$ cat src/rtl/puf_chal_sweep_sched.sv
// rtl/puf_chal_sweep_sched.sv - enrollment sweep scheduler over all RO pairs; optional GAP state via PUF_SCHED_GAP_EN
module puf_chal_sweep_sched #(
  parameter int MUX_LENGTH  = 16,
  parameter int REP_W       = 4,
  parameter int TMO_W       = 16,
  parameter int TIMEOUT_CYC = 50000,
  parameter int GAP_CYC     = 64,
  localparam int SEL_W      = $clog2(MUX_LENGTH),
  localparam int CHAL_W     = 2 * SEL_W
) (
  input  logic             clk,
  input  logic             rst_n,
  input  logic             i_sweep_start,
  input  logic             i_sweep_abort,
  input  logic             i_op_mode,
  input  logic [REP_W-1:0] i_rep_cnt,
  output logic             o_start,
  output logic             o_op_mode,
  input  logic             i_rx_ready,
  output logic             o_rx_valid,
  output logic             o_rx_data,
  input  logic             i_resp_done,
  output logic [SEL_W-1:0] o_sel_0,
  output logic [SEL_W-1:0] o_sel_1,
  output logic             o_busy,
  output logic             o_done,
  output logic             o_timeout,
  output logic [7:0]       o_err_cnt
);

  localparam int BIT_W = (CHAL_W > 1) ? $clog2(CHAL_W) : 1;

  typedef enum logic [2:0] {
    S_IDLE, S_START, S_SEND, S_WAIT, S_GAP, S_NEXT, S_DONE
  } state_t;

`ifdef PUF_SCHED_GAP_EN
  localparam state_t WAIT_EXIT = S_GAP;
`else
  localparam state_t WAIT_EXIT = S_NEXT;
`endif

  localparam logic [TMO_W-1:0] TMO_LAST = TMO_W'(TIMEOUT_CYC - 1);
  localparam logic [TMO_W-1:0] GAP_LAST = TMO_W'(GAP_CYC - 1);
  localparam logic [SEL_W-1:0] SEL_HI   = SEL_W'(MUX_LENGTH - 1);
  localparam logic [SEL_W-1:0] SEL_HI2  = SEL_W'(MUX_LENGTH - 2);

  state_t              state, state_nx;
  logic [SEL_W-1:0]    sel0, sel1;
  logic [REP_W-1:0]    rep, rep_idx;
  logic                mode;
  logic [CHAL_W-1:0]   shreg;
  logic [BIT_W-1:0]    bit_idx;
  logic [TMO_W-1:0]    cnt;
  logic                timeout_flag;
  logic [7:0]          err_cnt;
  logic                last_rep, last_pair;

  assign last_rep  = (rep_idx == rep - 1'b1);
  assign last_pair = (sel0 == SEL_HI2) && (sel1 == SEL_HI);

  assign o_op_mode = mode;
  assign o_rx_data = shreg[CHAL_W-1];
  assign o_sel_0   = sel0;
  assign o_sel_1   = sel1;
  assign o_busy    = (state != S_IDLE);
  assign o_timeout = timeout_flag;
  assign o_err_cnt = err_cnt;

  // Next-state and state-decoded strobes; abort overrides every non-idle transition
  always_comb begin
    state_nx   = state;
    o_start    = 1'b0;
    o_rx_valid = 1'b0;
    o_done     = 1'b0;
    case (state)
      S_IDLE:  if (i_sweep_start && !i_sweep_abort) state_nx = S_START;
      S_START: begin
        o_start  = 1'b1;
        state_nx = S_SEND;
      end
      S_SEND: begin
        o_rx_valid = 1'b1;
        if (i_rx_ready && (bit_idx == '0)) state_nx = S_WAIT;
      end
      S_WAIT:  if (i_resp_done || (cnt == TMO_LAST)) state_nx = WAIT_EXIT;
      S_GAP:   if (cnt == GAP_LAST) state_nx = S_NEXT;
      S_NEXT:  state_nx = (last_rep && last_pair) ? S_DONE : S_START;
      S_DONE: begin
        o_done   = 1'b1;
        state_nx = S_IDLE;
      end
      default: state_nx = S_IDLE;
    endcase
    if ((state != S_IDLE) && i_sweep_abort) state_nx = S_IDLE;
  end

  // State register, sweep bookkeeping, challenge shifter and wait/gap counter
  always_ff @(posedge clk) begin
    if (!rst_n) begin
      state        <= S_IDLE;
      sel0         <= '0;
      sel1         <= SEL_W'(1);
      rep          <= '0;
      rep_idx      <= '0;
      mode         <= 1'b0;
      shreg        <= '0;
      bit_idx      <= '0;
      cnt          <= '0;
      timeout_flag <= 1'b0;
      err_cnt      <= '0;
    end else begin
      state <= state_nx;
      // counter restarts on every entry into WAIT or GAP
      if ((state_nx == state) && ((state == S_WAIT) || (state == S_GAP)))
        cnt <= cnt + 1'b1;
      else
        cnt <= '0;
      case (state)
        S_IDLE: if (state_nx == S_START) begin
          mode         <= i_op_mode;
          rep          <= (i_rep_cnt == '0) ? REP_W'(1) : i_rep_cnt;
          sel0         <= '0;
          sel1         <= SEL_W'(1);
          rep_idx      <= '0;
          timeout_flag <= 1'b0;
          err_cnt      <= '0;
        end
        S_START: begin
          shreg   <= {sel0, sel1};
          bit_idx <= BIT_W'(CHAL_W - 1);
        end
        S_SEND: if (i_rx_ready) begin
          shreg   <= shreg << 1;
          bit_idx <= bit_idx - 1'b1;
        end
        S_WAIT: if ((state_nx == WAIT_EXIT) && !i_resp_done) begin
          timeout_flag <= 1'b1;
          if (err_cnt != 8'hFF) err_cnt <= err_cnt + 1'b1;
        end
        S_NEXT: if (state_nx == S_START) begin
          if (last_rep) begin
            rep_idx <= '0;
            if (sel1 == SEL_HI) begin
              sel0 <= sel0 + 1'b1;
              sel1 <= sel0 + SEL_W'(2);
            end else begin
              sel1 <= sel1 + 1'b1;
            end
          end else begin
            rep_idx <= rep_idx + 1'b1;
          end
        end
        default: ;
      endcase
    end
  end

endmodule

$ cat config.mk
export PLATFORM = ihp-sg13g2
export DESIGN_NAME = puf_chal_sweep_sched
export DESIGN_NICKNAME = d
export VERILOG_FILES = /design/src/rtl/puf_chal_sweep_sched.sv
export SDC_FILE = /design/constraint.sdc
export NUM_CORES = 1
export LEC_CHECK = 0
export ABC_AREA = 1
export BUFFER_PORTS_ARGS = -buffer_cell sg13g2_buf_2
export CAP_MARGIN = 20
export CORE_ASPECT_RATIO = 0.75
export CORE_MARGIN = 30
export CORE_UTILIZATION = 30
export CTS_CLUSTER_SIZE = 8
export DETAILED_ROUTE_END_ITERATION = 10
export GPL_TIMING_DRIVEN = 0
export SETUP_SLACK_MARGIN = 0.05
export SYNTH_ARGS = -nofsm -noshare
export SYNTH_HDL_FRONTEND = slang
export SYNTH_SLANG_ARGS = --single-unit
$ cat constraint.sdc
create_clock -name clk -period 1.87 [get_ports clk]
set_clock_uncertainty 0.15 [all_clocks]
set_input_delay 0.374 -clock clk [delete_from_list [all_inputs] [get_ports clk]]
set_output_delay 0.374 -clock clk [all_outputs]
set_load 0.01 [all_outputs]
$ cat ihp-sg13g2_excerpts/config.mk
# Excerpt of ihp-sg13g2/config.mk
# The design's config.mk overrides what is set with ?=.
export DONT_USE_CELLS += \
sg13g2_lgcp_1 \
sg13g2_sighold \
sg13g2_slgcp_1 \
sg13g2_dfrbp_2
export CORE_MARGIN ?= 17.5
export PLACE_DENSITY ?= 0.65
export MIN_ROUTING_LAYER    ?= Metal2
export MAX_ROUTING_LAYER    ?= Metal5
$ cat ihp-sg13g2_excerpts/tech.lef
# Excerpt of ihp-sg13g2/lef/sg13g2_tech.lef
LAYER Metal2
  TYPE ROUTING ;
  DIRECTION VERTICAL ;
  PITCH 0.48 ;
  WIDTH 0.20 ;
END Metal2
LAYER Metal3
  TYPE ROUTING ;
  DIRECTION HORIZONTAL ;
  PITCH 0.42 ;
  WIDTH 0.20 ;
END Metal3
LAYER Metal4
  TYPE ROUTING ;
  DIRECTION VERTICAL ;
  PITCH 0.48 ;
  WIDTH 0.20 ;
END Metal4
LAYER Metal5
  TYPE ROUTING ;
  DIRECTION HORIZONTAL ;
  PITCH 0.42 ;
  WIDTH 0.20 ;
END Metal5
# Excerpt of ihp-sg13g2/lef/sg13g2_stdcell.lef
SITE CoreSite
  CLASS CORE ;
  SIZE 0.48 BY 3.78 ;
END CoreSite
$ cat ihp-sg13g2_excerpts/setRC.tcl
# Excerpt of ihp-sg13g2/setRC.tcl
# Resistance in kohm and capacitance in pF, per um of wire. Final timing uses extracted values instead.
set_layer_rc -layer Metal2 -resistance 2.53519E-03 -capacitance 1.69121E-04
set_layer_rc -layer Metal3 -resistance 1.54329E-03 -capacitance 1.82832E-04
set_layer_rc -layer Metal4 -resistance 6.31424E-04 -capacitance 1.66454E-04
set_layer_rc -layer Metal5 -resistance 6.84051E-04 -capacitance 8.57431E-05
set_wire_rc -signal -resistance 2.07259E-03 -capacitance 1.73072E-04
set_wire_rc -clock -resistance 2.48603E-03 -capacitance 1.44812E-04
$ cat ihp-sg13g2_excerpts/cells.lib
/* Excerpt of the cell library that the flow read, with its values unchanged. It holds, for a
   selection of cell families, the type with the most total area after synthesis of the first run.
   It also covers part of the worst setup path after synthesis of the first run. Delay tables are
   given for some arcs of that path, cut to the rows and columns near its slews and loads. Other
   cells, attributes and tables are omitted. */
/* ihp-sg13g2/lib/sg13g2_stdcell_typ_1p20V_25C.lib */
library (sg13g2_stdcell_typ_1p20V_25C) {
  delay_model : table_lookup;
  capacitive_load_unit (1,pf);
  leakage_power_unit : "1pW";
  time_unit : "1ns";
  voltage_unit : "1V";
  input_threshold_pct_fall : 50;
  input_threshold_pct_rise : 50;
  nom_temperature : 25;
  nom_voltage : 1.2;
  output_threshold_pct_fall : 50;
  output_threshold_pct_rise : 50;
  slew_lower_threshold_pct_fall : 20;
  slew_lower_threshold_pct_rise : 20;
  slew_upper_threshold_pct_fall : 80;
  slew_upper_threshold_pct_rise : 80;
  operating_conditions (sg13g2_stdcell_typ_1p20V_25C) {
    process : 1;
    temperature : 25;
    voltage : 1.2;
  }
  lu_table_template (TIMING_DELAY_7x7ds1) {
    variable_1 : input_net_transition;
    variable_2 : total_output_net_capacitance;
  }
  cell (sg13g2_a21oi_1) {
    area : 9.072;
    cell_leakage_power : 114.477;
    pin (Y) {
      direction : "output";
      function : "!((A1*A2)+B1)";
      max_capacitance : 0.3;
      timing () {
        related_pin : "A1";
        timing_sense : negative_unate;
        timing_type : combinational;
        cell_rise (TIMING_DELAY_7x7ds1) {
          index_1 ("0.0186, 0.0966");
          index_2 ("0.001, 0.0234, 0.039");
          values ( \
            "0.0469102, 0.178703, 0.268736", \
            "0.0726478, 0.211162, 0.301619" \
          );
        }
      }
    }
    pin (A1) {
      direction : "input";
      capacitance : 0.00301392;
    }
    pin (A2) {
      direction : "input";
      capacitance : 0.00304949;
    }
    pin (B1) {
      direction : "input";
      capacitance : 0.00287829;
    }
  }
  cell (sg13g2_buf_8) {
    area : 23.5872;
    pin (X) {
      direction : "output";
      function : "A";
      max_capacitance : 2.4;
      timing () {
        related_pin : "A";
        timing_sense : positive_unate;
        timing_type : combinational;
        cell_fall (TIMING_DELAY_7x7ds1) {
          index_1 ("0.0186, 0.0966, 0.174");
          index_2 ("0.001, 0.1872");
          values ( \
            "0.0630408, 0.128584", \
            "0.100198, 0.166951", \
            "0.124937, 0.193854" \
          );
        }
      }
    }
    pin (A) {
      direction : "input";
      capacitance : 0.00856578;
    }
  }
  cell (sg13g2_dfrbpq_1) {
    area : 48.9888;
    cell_leakage_power : 510.516;
    pin (Q) {
      direction : "output";
      function : "IQ";
      max_capacitance : 0.3;
      timing () {
        related_pin : "CLK";
        timing_sense : non_unate;
        timing_type : rising_edge;
        cell_rise (TIMING_DELAY_7x7ds1) {
          index_1 ("0.0186, 0.0966");
          index_2 ("0.0234, 0.039, 0.0648");
          values ( \
            "0.221556, 0.264872, 0.336742", \
            "0.259702, 0.303134, 0.374646" \
          );
        }
      }
    }
    pin (CLK) {
      direction : "input";
      capacitance : 0.00276968;
    }
    pin (D) {
      direction : "input";
      capacitance : 0.00141962;
    }
    pin (RESET_B) {
      direction : "input";
      capacitance : 0.00508666;
    }
    ff (IQ,IQN) {
      clear : "RESET_B'";
      clocked_on : "CLK";
      next_state : "D";
    }
  }
  cell (sg13g2_inv_1) {
    area : 5.4432;
    cell_leakage_power : 63.0032;
    pin (Y) {
      direction : "output";
      function : "!(A)";
      max_capacitance : 0.3;
      timing () {
        related_pin : "A";
        timing_sense : negative_unate;
        timing_type : combinational;
        cell_fall (TIMING_DELAY_7x7ds1) {
          index_1 ("0.0186, 0.0966");
          index_2 ("0.001, 0.0234");
          values ( \
            "0.0198838, 0.0721482", \
            "0.0396842, 0.11785" \
          );
        }
      }
    }
    pin (A) {
      direction : "input";
      capacitance : 0.00286745;
    }
  }
  cell (sg13g2_nand2_1) {
    area : 7.2576;
    cell_leakage_power : 81.2456;
    pin (Y) {
      direction : "output";
      function : "!(A*B)";
      max_capacitance : 0.3;
    }
    pin (A) {
      direction : "input";
      capacitance : 0.00288593;
    }
    pin (B) {
      direction : "input";
      capacitance : 0.00297812;
    }
  }
  cell (sg13g2_nand3_1) {
    area : 9.072;
    pin (Y) {
      direction : "output";
      function : "!(A*B*C)";
      max_capacitance : 0.3;
      timing () {
        related_pin : "C";
        timing_sense : negative_unate;
        timing_type : combinational;
        cell_fall (TIMING_DELAY_7x7ds1) {
          index_1 ("0.0186, 0.0966");
          index_2 ("0.001, 0.0234, 0.039");
          values ( \
            "0.0571511, 0.192513, 0.285443", \
            "0.0828929, 0.223763, 0.317191" \
          );
        }
      }
    }
    pin (A) {
      direction : "input";
      capacitance : 0.00287977;
    }
    pin (B) {
      direction : "input";
      capacitance : 0.00300949;
    }
    pin (C) {
      direction : "input";
      capacitance : 0.00297917;
    }
  }
  cell (sg13g2_nor2_1) {
    area : 7.2576;
    cell_leakage_power : 82.9235;
    pin (Y) {
      direction : "output";
      function : "!(A+B)";
      max_capacitance : 0.3;
      timing () {
        related_pin : "B";
        timing_sense : negative_unate;
        timing_type : combinational;
        cell_rise (TIMING_DELAY_7x7ds1) {
          index_1 ("0.0186, 0.0966");
          index_2 ("0.001, 0.0234");
          values ( \
            "0.0354437, 0.167884", \
            "0.0583183, 0.203188" \
          );
        }
      }
    }
    pin (A) {
      direction : "input";
      capacitance : 0.00304068;
    }
    pin (B) {
      direction : "input";
      capacitance : 0.00291906;
    }
  }
}
# Cells and area after synthesis of the first run, for the excerpt's cell types
# lib_cell count area_um2
set synth_cells_by_type {}
lappend synth_cells_by_type {dfrbpq_1 56 2743.4}
lappend synth_cells_by_type {nor2_1 69 500.8}
lappend synth_cells_by_type {a21oi_1 40 362.9}
lappend synth_cells_by_type {inv_1 52 283.0}
lappend synth_cells_by_type {nand2_1 37 268.5}
lappend synth_cells_by_type {nand3_1 19 172.4}
lappend synth_cells_by_type {buf_8 1 23.6}
lappend synth_cells_by_type {{types not in the excerpt (21)} 134 1398.8}
lappend synth_cells_by_type {total 408 5753.4}

# Slew, load and delay along the worst setup path after synthesis of the first run
# Ideal clock, no wire load.
dict set report synth_launch {
  kind {register to register}
  launch_clk_at_ns 0.0000
}
# lib_cell pins edge_in_out in_slew_ns fanout load_pF arc_delay_ns
set synth_arcs {}
lappend synth_arcs {dfrbpq_1 {CLK -> Q} {rise -> rise} 0.0000 5 0.0276 0.2241}
lappend synth_arcs {inv_2 {A -> Y} {rise -> fall} 0.1200 3 0.0124 0.0594}
lappend synth_arcs {nor3_2 {A -> Y} {fall -> rise} 0.0419 3 0.0125 0.1289}
lappend synth_arcs {nand2_2 {A -> Y} {rise -> fall} 0.1174 5 0.0148 0.0904}
lappend synth_arcs {nor2_1 {B -> Y} {fall -> rise} 0.0711 1 0.0031 0.0641}
lappend synth_arcs {nand3_1 {C -> Y} {rise -> fall} 0.0546 2 0.0083 0.1140}
lappend synth_arcs {nor2_2 {B -> Y} {fall -> rise} 0.0984 2 0.0059 0.0698}
lappend synth_arcs {inv_1 {A -> Y} {rise -> fall} 0.0566 1 0.0055 0.0425}
lappend synth_arcs {nand2_2 {B -> Y} {fall -> rise} 0.0304 2 0.0086 0.0396}
lappend synth_arcs {nand2_2 {A -> Y} {rise -> fall} 0.0350 5 0.0172 0.0692}
lappend synth_arcs {a21oi_1 {A1 -> Y} {fall -> rise} 0.0670 1 0.0031 0.0756}
lappend synth_arcs {nand3_1 {C -> Y} {rise -> fall} 0.0578 1 0.0036 0.0858}
lappend synth_arcs {buf_4 {A -> X} {fall -> fall} 0.0613 7 0.0254 0.1000}
lappend synth_arcs {buf_8 {A -> X} {fall -> fall} 0.0354 10 0.0393 0.0846}
lappend synth_arcs {nor3_1 {C -> Y} {fall -> rise} 0.0307 1 0.0014 0.0625}
dict set report synth_path_end {
  arrival_time_ns 1.3106
  required_ns 1.5909
  setup_slack_ns 0.2804
}

==> impl_metrics.ini, run 1 <==
[placed_design]
gp_congestion = 0.503
dpl_cell_area_mm2 = 0.00652
io_buffers = 32
dp_hpwl_mm = 8.65

[worst_setup_path]
required_ns = 1.77
cp-start-kind = flip-flop
reg2reg_depth = 14
cp_cell_sequence = inv_2 -> nor3_2 -> nand2_2 -> nor2_1 -> nand3_1 -> nor2_2 -> nor2b_2 -> nand2b_1 -> xnor2_1 -> nand3_1 -> buf_4 -> buf_8 -> buf_16 -> nor3_2
crit_family = simple AND/OR/NAND/NOR gates
arrival_ns = 1.70
slowest_delay_ns = 0.23
crit_type = reg -> reg
cpMaxStageDelayCell = dfrbpq_1
rr_startpoint = o_sel_1[1]$_SDFFE_PN0P_
path_max_fanout = 8
r2r-end = cnt[10]$_SDFF_PN0_
cp-end-kind = flip-flop
path_buf_inv = 4
rrSetupSlack_ns = 0.07

[power]
peakVddDrop_mv = 2.79
p_per_area_mw_per_mm2 = 365
switching_share = 0.176
power_leakage_uw = 0.742
switchingPower_uw = 460
p_comb_frac = 0.097
seq_power_share = 0.662
cellInternalPower_uw = 2150
p_clk_frac = 0.241

[die]
io_pins = 34
die_w_um = 220
dieHeight_um = 180
initial_core_util = 0.308
die_area_mm2 = 0.0396
taps = 0
num_rows = 31
core_area_mm2 = 0.0187

[cts]
cts.sinks = 56
clk_latency_ns = 0.18
numCtsBuffers = 9
clock-root-buffer = buf_8
tritoncts = built
ctsHoldBuffers = 0
path_clk_slew_ns = 0.03
clockBufferDepth = 2
ctsHtreeMaxLevel = 3

[timing]
holdWs_ns = 0.138
hold_viol = 0
slew_viol_final = 0
period_share = 0.961
setup_tns_ns = 0
setup_viol = 0
min_period_ns = 1.80
tightest_slew_ns = 0.240
max_freq_ghz = 0.557
rsz0062_at_grt = yes
relSlewSlack = 0.904
drv_fanout = 0

[layout]
n_antenna_cell = 0
fin_area_mm2 = 0.00715
area_growth_pct = 24.2
finalNetCount = 561
drive_gt1_frac = 0.197
postLayoutCoreUtil = 0.383
fillers = 1227

[logic_synthesis]
syn_area_mm2 = 0.00575
syn_inst = 408
yosysWarnings = 1
synth.avg_cell_area_um2 = 14.1
seq_area_frac_synth = 0.477
ys_ff_latch = 56
yosysUniqueCellTypes = 28

[worst_hold_path]
hp-class = reg -> reg
min_path_cells = 2
hold_end = cnt[2]$_SDFF_PN0_
hp-start = cnt[2]$_SDFF_PN0_

[detailed_routing]
drt_iter0_markers = 116
wirelength_mm = 11.1
drc = 0
vias = 2852
wl_per_cell_um = 20.2
avgViaCountPerCell = 5.20
ant_nets = 0
first_pass_iters = 4

[global_routing]
grt_usage = 0.0382
grt_pass1_vias = 2903
antenna_found_initial = 0
grt_pass1_wl_mm = 17.2
grt_max_degree = 9
gr-total-overflow = 0

[run_status]
status = complete, no violations

[job]
drv_cap = 0
[Yosys cell counts (all sizes together)]
| master | number | area [um2] |
|---|---|---|
| a21o | 1 | 12.7 |
| a21oi | 40 | 363 |
| a22oi | 2 | 21.7 |
| and2 | 2 | 18.1 |
| buf | 10 | 96.2 |
| dfrbpq | 56 | 2740 |
| inv | 56 | 312 |
| nand2 | 50 | 410 |
| nand2b | 2 | 18.1 |
| nand3 | 19 | 172 |
| nand3b | 3 | 38.1 |
| nand4 | 3 | 32.7 |
| nor2 | 78 | 599 |
| nor2b | 9 | 85.3 |
| nor3 | 34 | 359 |
| nor4 | 1 | 10.9 |
| o21ai | 25 | 227 |
| or2 | 1 | 9.07 |
| tiehi | 1 | 7.26 |
| xnor2 | 13 | 189 |
| xor2 | 2 | 29.0 |
[per-layer routing]
| metal | track usage | wire length (um) | vias to the layer above |
|---|---|---|---|
| Metal5 | 0 | 0 | - |
| Metal4 | 0 | 95 | 0 |
| Metal3 | 0.0651 | 5080 | 26 |
| Metal2 | 0.0902 | 5910 | 1234 |
| Metal1 | - | - | 1592 |
[per-stage QoR]
step                worst slack (ns)  power [uW]  std cells
floorplan                      0.280        1890        463
global placement             -0.0252        1960        495
detailed placement            -0.171        1970        505
CTS                           0.0323        2630        518
global route                 -0.0339        2720        548
finish                        0.0733        2610        548
[timing repair]
action / in CTS / in global routing
resized for setup: 14 / 23
setup endpoints to repair: 25 / 28
pin swaps: 5 / 22
setup buffers: 4 / 30
[cells in the final DEF, fill, tap and decap left out, drive strengths merged, types with 3 or more instances in the layout]
master and n:
o21ai 25, tiehi 56, nand2 50, a21oi 40, nor3 34, dfrbpq 56
nor2b 9, buf 95, nand3b 3, inv 56, nand3 19, xnor2 13
nand4 3, nor2 78
[worst max path at each step]
| stage | startpoint | to | slack (ns) | cells past startpoint |
|---|---|---|---|---|
| floorplan | o_sel_1[0]$_SDFFE_PN1P_ | cnt[10]$_SDFF_PN0_ | 0.28 | 14 |
| global placement | state[1]$_SDFF_PN0_ | o_sel_0[1]$_SDFFE_PN0P_ | -0.03 | 13 |
| detailed placement | o_sel_1[0]$_SDFFE_PN1P_ | cnt[10]$_SDFF_PN0_ | -0.17 | 15 |
| CTS | state[1]$_SDFF_PN0_ | cnt[10]$_SDFF_PN0_ | 0.03 | 14 |
| global route | rep[1]$_SDFFE_PN0P_ | cnt[10]$_SDFF_PN0_ | -0.03 | 15 |
| finish | o_sel_1[1]$_SDFFE_PN0P_ | cnt[10]$_SDFF_PN0_ | 0.07 | 14 |
[area by class of cell]
class / instances / area [um2] / area share
Sequential cell: 56 / 2760 / 0.386
Multi-Input combinational cell: 285 / 2670 / 0.373
Timing Repair Buffer: 76 / 680 / 0.0952
Tie cell: 56 / 406 / 0.0569
Inverter: 56 / 318 / 0.0444
Clock buffer: 9 / 212 / 0.0297
Buffer: 10 / 103 / 0.0145
[logic make-up after synthesis]
family | share of synthesized area
flops | 0.477
buf+inv | 0.0710
compound gates | 0.108
other cells | 0.00126
xor+xnor | 0.0378
simple gates | 0.305
[worst reg2reg max path, stage delays in order, from the launching register on]
cell and delay (ns):
dfrbpq_1 0.23, inv_2 0.06, nor3_2 0.12, nand2_2 0.08
nor2_1 0.07, nand3_1 0.13, nor2_2 0.10, nor2b_2 0.04
nand2b_1 0.11, xnor2_1 0.10, nand3_1 0.11, buf_4 0.12
buf_8 0.08, buf_16 0.07, nor3_2 0.08
[flip-flops by register name (all words and copies together) (netlist names)]
signal     count
shreg          8
state          3
rep            4
o_timeout      1
cnt           16
o_err_cnt      8
o_sel_0        4
bit_idx        3
rep_idx        4
o_op_mode      1
o_sel_1        4
[power by group through the flow]
stage / sequential (uW) / clock [uW] / combinational (uW)
final: 1730 / 631 / 253
after CTS: 1730 / 659 / 241
after detailed placement: 1740 / 0 / 232
after global routing: 1730 / 700 / 288
after global placement: 1740 / 0 / 220
after floorplan: 1740 / 0 / 149
(Power assumes the default switching activity.)
==> inputs of run 2 (changes only) <==
--- a/config.mk
+++ b/config.mk
@@ -14,7 +14,9 @@
 export CTS_CLUSTER_SIZE = 8
 export DETAILED_ROUTE_END_ITERATION = 10
 export GPL_TIMING_DRIVEN = 0
+export PLACE_DENSITY_LB_ADDON = 0.2
 export SETUP_SLACK_MARGIN = 0.05
 export SYNTH_ARGS = -nofsm -noshare
 export SYNTH_HDL_FRONTEND = slang
 export SYNTH_SLANG_ARGS = --single-unit
+export TNS_END_PERCENT = 100
==> run 2 against run 1 <==
- first-iteration DRC count decreased by 16%
- utilization grew 0.56 points
- combinational power is 8.3% higher
- die area is the same
- global-route usage is 0.094 points higher
- routed wire length grew 2.6%
- largest cell class unchanged
- largest power group unchanged
- highest routed layer unchanged
==> impl_metrics.ini, run 2 (synthesis gave the netlist of run 1 again) <==
[timing]
tightest_slew_ns = 0.272
slew_viol_final = 0
holdWs_ns = 0.138
setup_tns_ns = 0
fin_ws_ns = 0.121
rsz0062_at_grt = yes
hold_viol = 0
drv_fanout = 0
max_freq_ghz = 0.572
setup_viol = 0
min_period_ns = 1.75
relSlewSlack = 0.892
period_share = 0.935

[worst_setup_path]
path_max_fanout = 4
cp-end-kind = flip-flop
slowest_delay_ns = 0.20
arrival_ns = 1.66
required_ns = 1.78
crit_type = reg -> reg
cp-start-kind = flip-flop
cpMaxStageDelayCell = dfrbpq_2
crit_family = simple AND/OR/NAND/NOR gates
crit_path_frequent_cell = nand2_2
path_buf_inv = 0
cp_cell_sequence = nand2_2 -> nor2_2 -> nand2_2 -> nor2_2 -> nand2_2 -> nor2_2 -> nand2_2 -> nor2_2 -> nand2_2 -> nor2_2 -> nand2_2 -> nor3_2 -> nand2_2 -> xnor2_1 -> nor2_2

[cts]
clockBufferDepth = 2
cts.sinks = 56
ctsHtreeMaxLevel = 3
clk_latency_ns = 0.18
path_clk_slew_ns = 0.03
ctsHoldBuffers = 0
numCtsBuffers = 9
tritoncts = built
clock-root-buffer = buf_8

[power]
peakVddDrop_mv = 4.27
power_leakage_uw = 0.737
power_uw = 2640
p_per_area_mw_per_mm2 = 364

[global_routing]
gr-total-overflow = 0
metal2_usage = 0.0885
grt_pass1_wl_mm = 17.5
metal3_usage = 0.0697
antenna_found_initial = 0
grt_max_degree = 9
grt.busiest_layer = Metal2
grt_usage = 0.0391
grt_pass1_vias = 3020
grt_util_metal4 = 0

[worst_hold_path]
hp-class = reg -> reg

[layout]
fillers = 1223
finalNetCount = 565
final_common_cell = nor2_1
drive_gt1_frac = 0.228
final_cell_mix = nor2_1, tiehi, inv_1
area_growth_pct = 26.0
postLayoutCoreUtil = 0.388
top_register = cnt
ff_latch_area_mm2 = 0.00276
n_antenna_cell = 0
largest_reg_flops = 16
multiInputGateArea_mm2 = 0.00271

[detailed_routing]
wl_per_cell_um = 20.6
avgViaCountPerCell = 5.16
first_pass_iters = 4
drt_iter0_markers = 97
vias = 2847
drc = 0
wirelength_mm = 11.4
ant_nets = 0

[placed_design]
gp_congestion = 0.491
pre_cts_slack_ns = -0.169
io_buffers = 32
dp_hpwl_mm = 8.81

[die]
initial_core_util = 0.308
num_rows = 31
core_area_mm2 = 0.0187
die_area_mm2 = 0.0396
taps = 0
die_w_um = 220
io_pins = 34
dieHeight_um = 180

[job]
drv_cap = 0

[run_status]
status = complete, no violations
-- run 2: cell count changes in the layout (fill, tap and decap cells not counted), moves of 2 or more --
cell | before | now
inv_1 | 51 | 47
nor3_1 | 23 | 21
buf_2 | 33 | 36
nand2_1 | 33 | 27
nor3_2 | 11 | 13
inv_2 | 4 | 8
nand2_2 | 17 | 23
-- run 2: final cells by class --
type                       count  area share
buffer                        10      0.0135
clock buffer                   9      0.0293
inverter                      56      0.0448
multi-input combinational    285       0.373
sequential                    56       0.381
tie                           56      0.0560
timing repair buffer          80       0.103
-- run 2: worst reg2reg max path, stage by stage (launching register included) --
cell	delay, ns
dfrbpq_2	0.20
nand2_2	0.06
nor2_2	0.09
nand2_2	0.07
nor2_2	0.09
nand2_2	0.10
nor2_2	0.10
nand2_2	0.06
nor2_2	0.11
nand2_2	0.07
nor2_2	0.09
nand2_2	0.07
nor3_2	0.14
nand2_2	0.07
xnor2_1	0.11
nor2_2	0.05
-- run 2: metrics by stage --
step | area (um2) | cells
2_1_floorplan | 6150 | 463
3_3_place_gp | 6440 | 495
3_5_place_dp | 6520 | 505
4_1_cts | 6870 | 525
5_1_grt | 7250 | 552
6_report | 7250 | 552
-- run 2: routing by layer --
metal	wire length, um	vias to the layer above
Metal5	0	-
Metal4	213	0
Metal3	5420	29
Metal2	5740	1221
Metal1	-	1597
-- run 2: power by group --
group	internal (uW)	switching, uW
Combinational	115	159
Sequential	1700	31.8
Clock	354	284
Total	2170	475
-- run 2: what timing repair did --
action,in CTS,in global routing
pin swaps,7,20
setup buffers,11,27
endpoints found under the setup margin,23,39
resized for setup,15,38
-- run 2: worst paths after layout --
| path | start | endpoint | slack, ns | depth (start not counted) |
|---|---|---|---|---|
| max | cnt[0]$_SDFF_PN0_ | cnt[15]$_SDFF_PN0_ | 0.12 | 15 |
| min | o_op_mode$_SDFFE_PN0P_ | o_op_mode$_SDFFE_PN0P_ | 0.14 | 2 |
| max reg2reg | cnt[0]$_SDFF_PN0_ | cnt[15]$_SDFF_PN0_ | 0.12 | 15 |
| min reg2reg | o_op_mode$_SDFFE_PN0P_ | o_op_mode$_SDFFE_PN0P_ | 0.14 | 2 |
==> inputs of run 3 (changes only) <==
--- a/config.mk
+++ b/config.mk
@@ -9,8 +9,9 @@
 export BUFFER_PORTS_ARGS = -buffer_cell sg13g2_buf_2
 export CAP_MARGIN = 20
 export CORE_ASPECT_RATIO = 0.75
-export CORE_MARGIN = 30
+export CORE_MARGIN = 24
 export CORE_UTILIZATION = 30
+export CTS_BUF_LIST = sg13g2_buf_8
 export CTS_CLUSTER_SIZE = 8
 export DETAILED_ROUTE_END_ITERATION = 10
 export GPL_TIMING_DRIVEN = 0
==> run 3 against run 2 <==
- critical endpoint is now cnt[8]$_SDFF_PN0_
- design area is 1.5% lower
- setup slack better by 0.013 ns
- largest power group unchanged
- sequential share of layout area increased by 0.58 points
- global-route usage rose by 0.44 points
- total power is 0.29% lower
- clock-buffer cell count unchanged
- first-iteration DRC count decreased by 3.1%
- via count fell by 1.1%
- routed wire length fell by 2.2%
- utilization decreased by 0.70 points
- critical path depth shrank 1
==> impl_metrics.ini, run 3 (synthesis gave the netlist of run 1 again) <==
[job]
drv_cap = 0

[cts]
tritoncts = built
cts.sinks = 56
clk_latency_ns = 0.18
clock-root-buffer = buf_8
numCtsBuffers = 9
path_clk_slew_ns = 0.03
ctsHtreeMaxLevel = 3
clockBufferDepth = 2

[die]
dieHeight_um = 168
num_rows = 31
taps = 0
die_w_um = 208
die_area_mm2 = 0.0349
initial_core_util = 0.307
io_pins = 34
core_area_mm2 = 0.0187

[layout]
largest_reg_flops = 16
n_antenna_cell = 0
fillers = 1224
fin_area_mm2 = 0.00714
stdcell_count = 547
postLayoutCoreUtil = 0.381
final_common_cell = nor2_1
multiInputGateArea_mm2 = 0.00267
final_cell_mix = nor2_1, tiehi, inv_1
drive_gt1_frac = 0.210
finalNetCount = 560
area_growth_pct = 24.2
top_register = cnt
ff_latch_area_mm2 = 0.00276

[global_routing]
grt_pass1_vias = 2876
grt_max_degree = 9
gr-total-overflow = 0
grt_pass1_wl_mm = 17.3
grt_usage = 0.0435
antenna_found_initial = 0

[placed_design]
pre_cts_slack_ns = -0.143
io_buffers = 32
dp_cells = 505
dpl_cell_area_mm2 = 0.00652
gp_congestion = 0.459
dp_hpwl_mm = 8.54

[timing]
max_freq_ghz = 0.576
drv_fanout = 0
fin_ws_ns = 0.134
period_share = 0.928
min_period_ns = 1.74
hold_viol = 0
holdWs_ns = 0.121
slew_viol_final = 0
rsz0062_at_grt = yes
setup_viol = 0
tightest_slew_ns = 0.271
relSlewSlack = 0.892

[detailed_routing]
vias = 2817
wirelength_mm = 11.1
wl_per_cell_um = 20.3
avgViaCountPerCell = 5.15
drc = 0
drt_iter0_markers = 94
ant_nets = 0
first_pass_iters = 4

[worst_setup_path]
crit_type = reg -> reg
arrival_ns = 1.64
cp-end-kind = flip-flop
required_ns = 1.77
cp-start-kind = flip-flop
path_max_fanout = 8

[power]
power_leakage_uw = 0.748
peakVddDrop_mv = 3.73
p_per_area_mw_per_mm2 = 369

[worst_hold_path]
hp-class = reg -> reg

[run_status]
status = complete, no violations
-- run 3: cell count changes in the layout (fill, tap and decap cells not counted), sizes merged --
| cell | delta |
|---|---|
| buf | -5 |
-- run 3: area by class of cell --
type                    count  share of cell area
plain buffers              10              0.0137
clock buffers               9              0.0297
inverters                  56              0.0445
multi-input cells         285               0.374
flip-flops and latches     56               0.387
tie cells                  56              0.0569
repair buffers             75              0.0947
-- run 3: metal layers --
metal   wire length, um  global-route usage
Metal2             5570              0.0936
Metal5                0                   0
Metal3             5410              0.0811
Metal4              154                   0
-- run 3: final timing paths --
check / from / to / cells after the start / slack (ns)
worst min register to register: cnt[0]$_SDFF_PN0_ / cnt[0]$_SDFF_PN0_ / 1 / 0.12
worst min-delay path: cnt[0]$_SDFF_PN0_ / cnt[0]$_SDFF_PN0_ / 1 / 0.12
worst max-delay path: rep[1]$_SDFFE_PN0P_ / cnt[8]$_SDFF_PN0_ / 14 / 0.13
worst max register to register: rep[1]$_SDFFE_PN0P_ / cnt[8]$_SDFF_PN0_ / 14 / 0.13
-- run 3: where the power goes --
part           switching, uW  internal (uW)  total [uW]
Combinational            158            108         266
Clock                    285            354         640
Sequential              31.6           1700        1730
-- run 3: critical path, cell delays in order, from the launching register on --
cell	delay (ns)
dfrbpq_2	0.21
nor2_2	0.09
nand2_2	0.07
xor2_1	0.12
nor2_2	0.09
nand3_1	0.12
nor2_2	0.11
nor2b_2	0.05
nand2b_2	0.11
xnor2_1	0.08
nand3_1	0.09
buf_4	0.11
buf_8	0.08
buf_16	0.07
nor3_2	0.06
-- run 3: through the flow --
step | power, uW | setup TNS [ns]
floorplan | 1890 | 0
global placement | 1960 | -0.0803
detailed placement | 1970 | -1.03
CTS | 2630 | 0
global route | 2750 | -0.00869
finish | 2640 | 0
-- run 3: timing repair --
action | CTS | global route
hold endpoints to repair | 0 | 0
setup buffers | 7 | 26
hold buffers | 0 | 0
pin swaps | 3 | 16
gates resized for setup | 14 | 26
setup endpoints to repair | 25 | 25
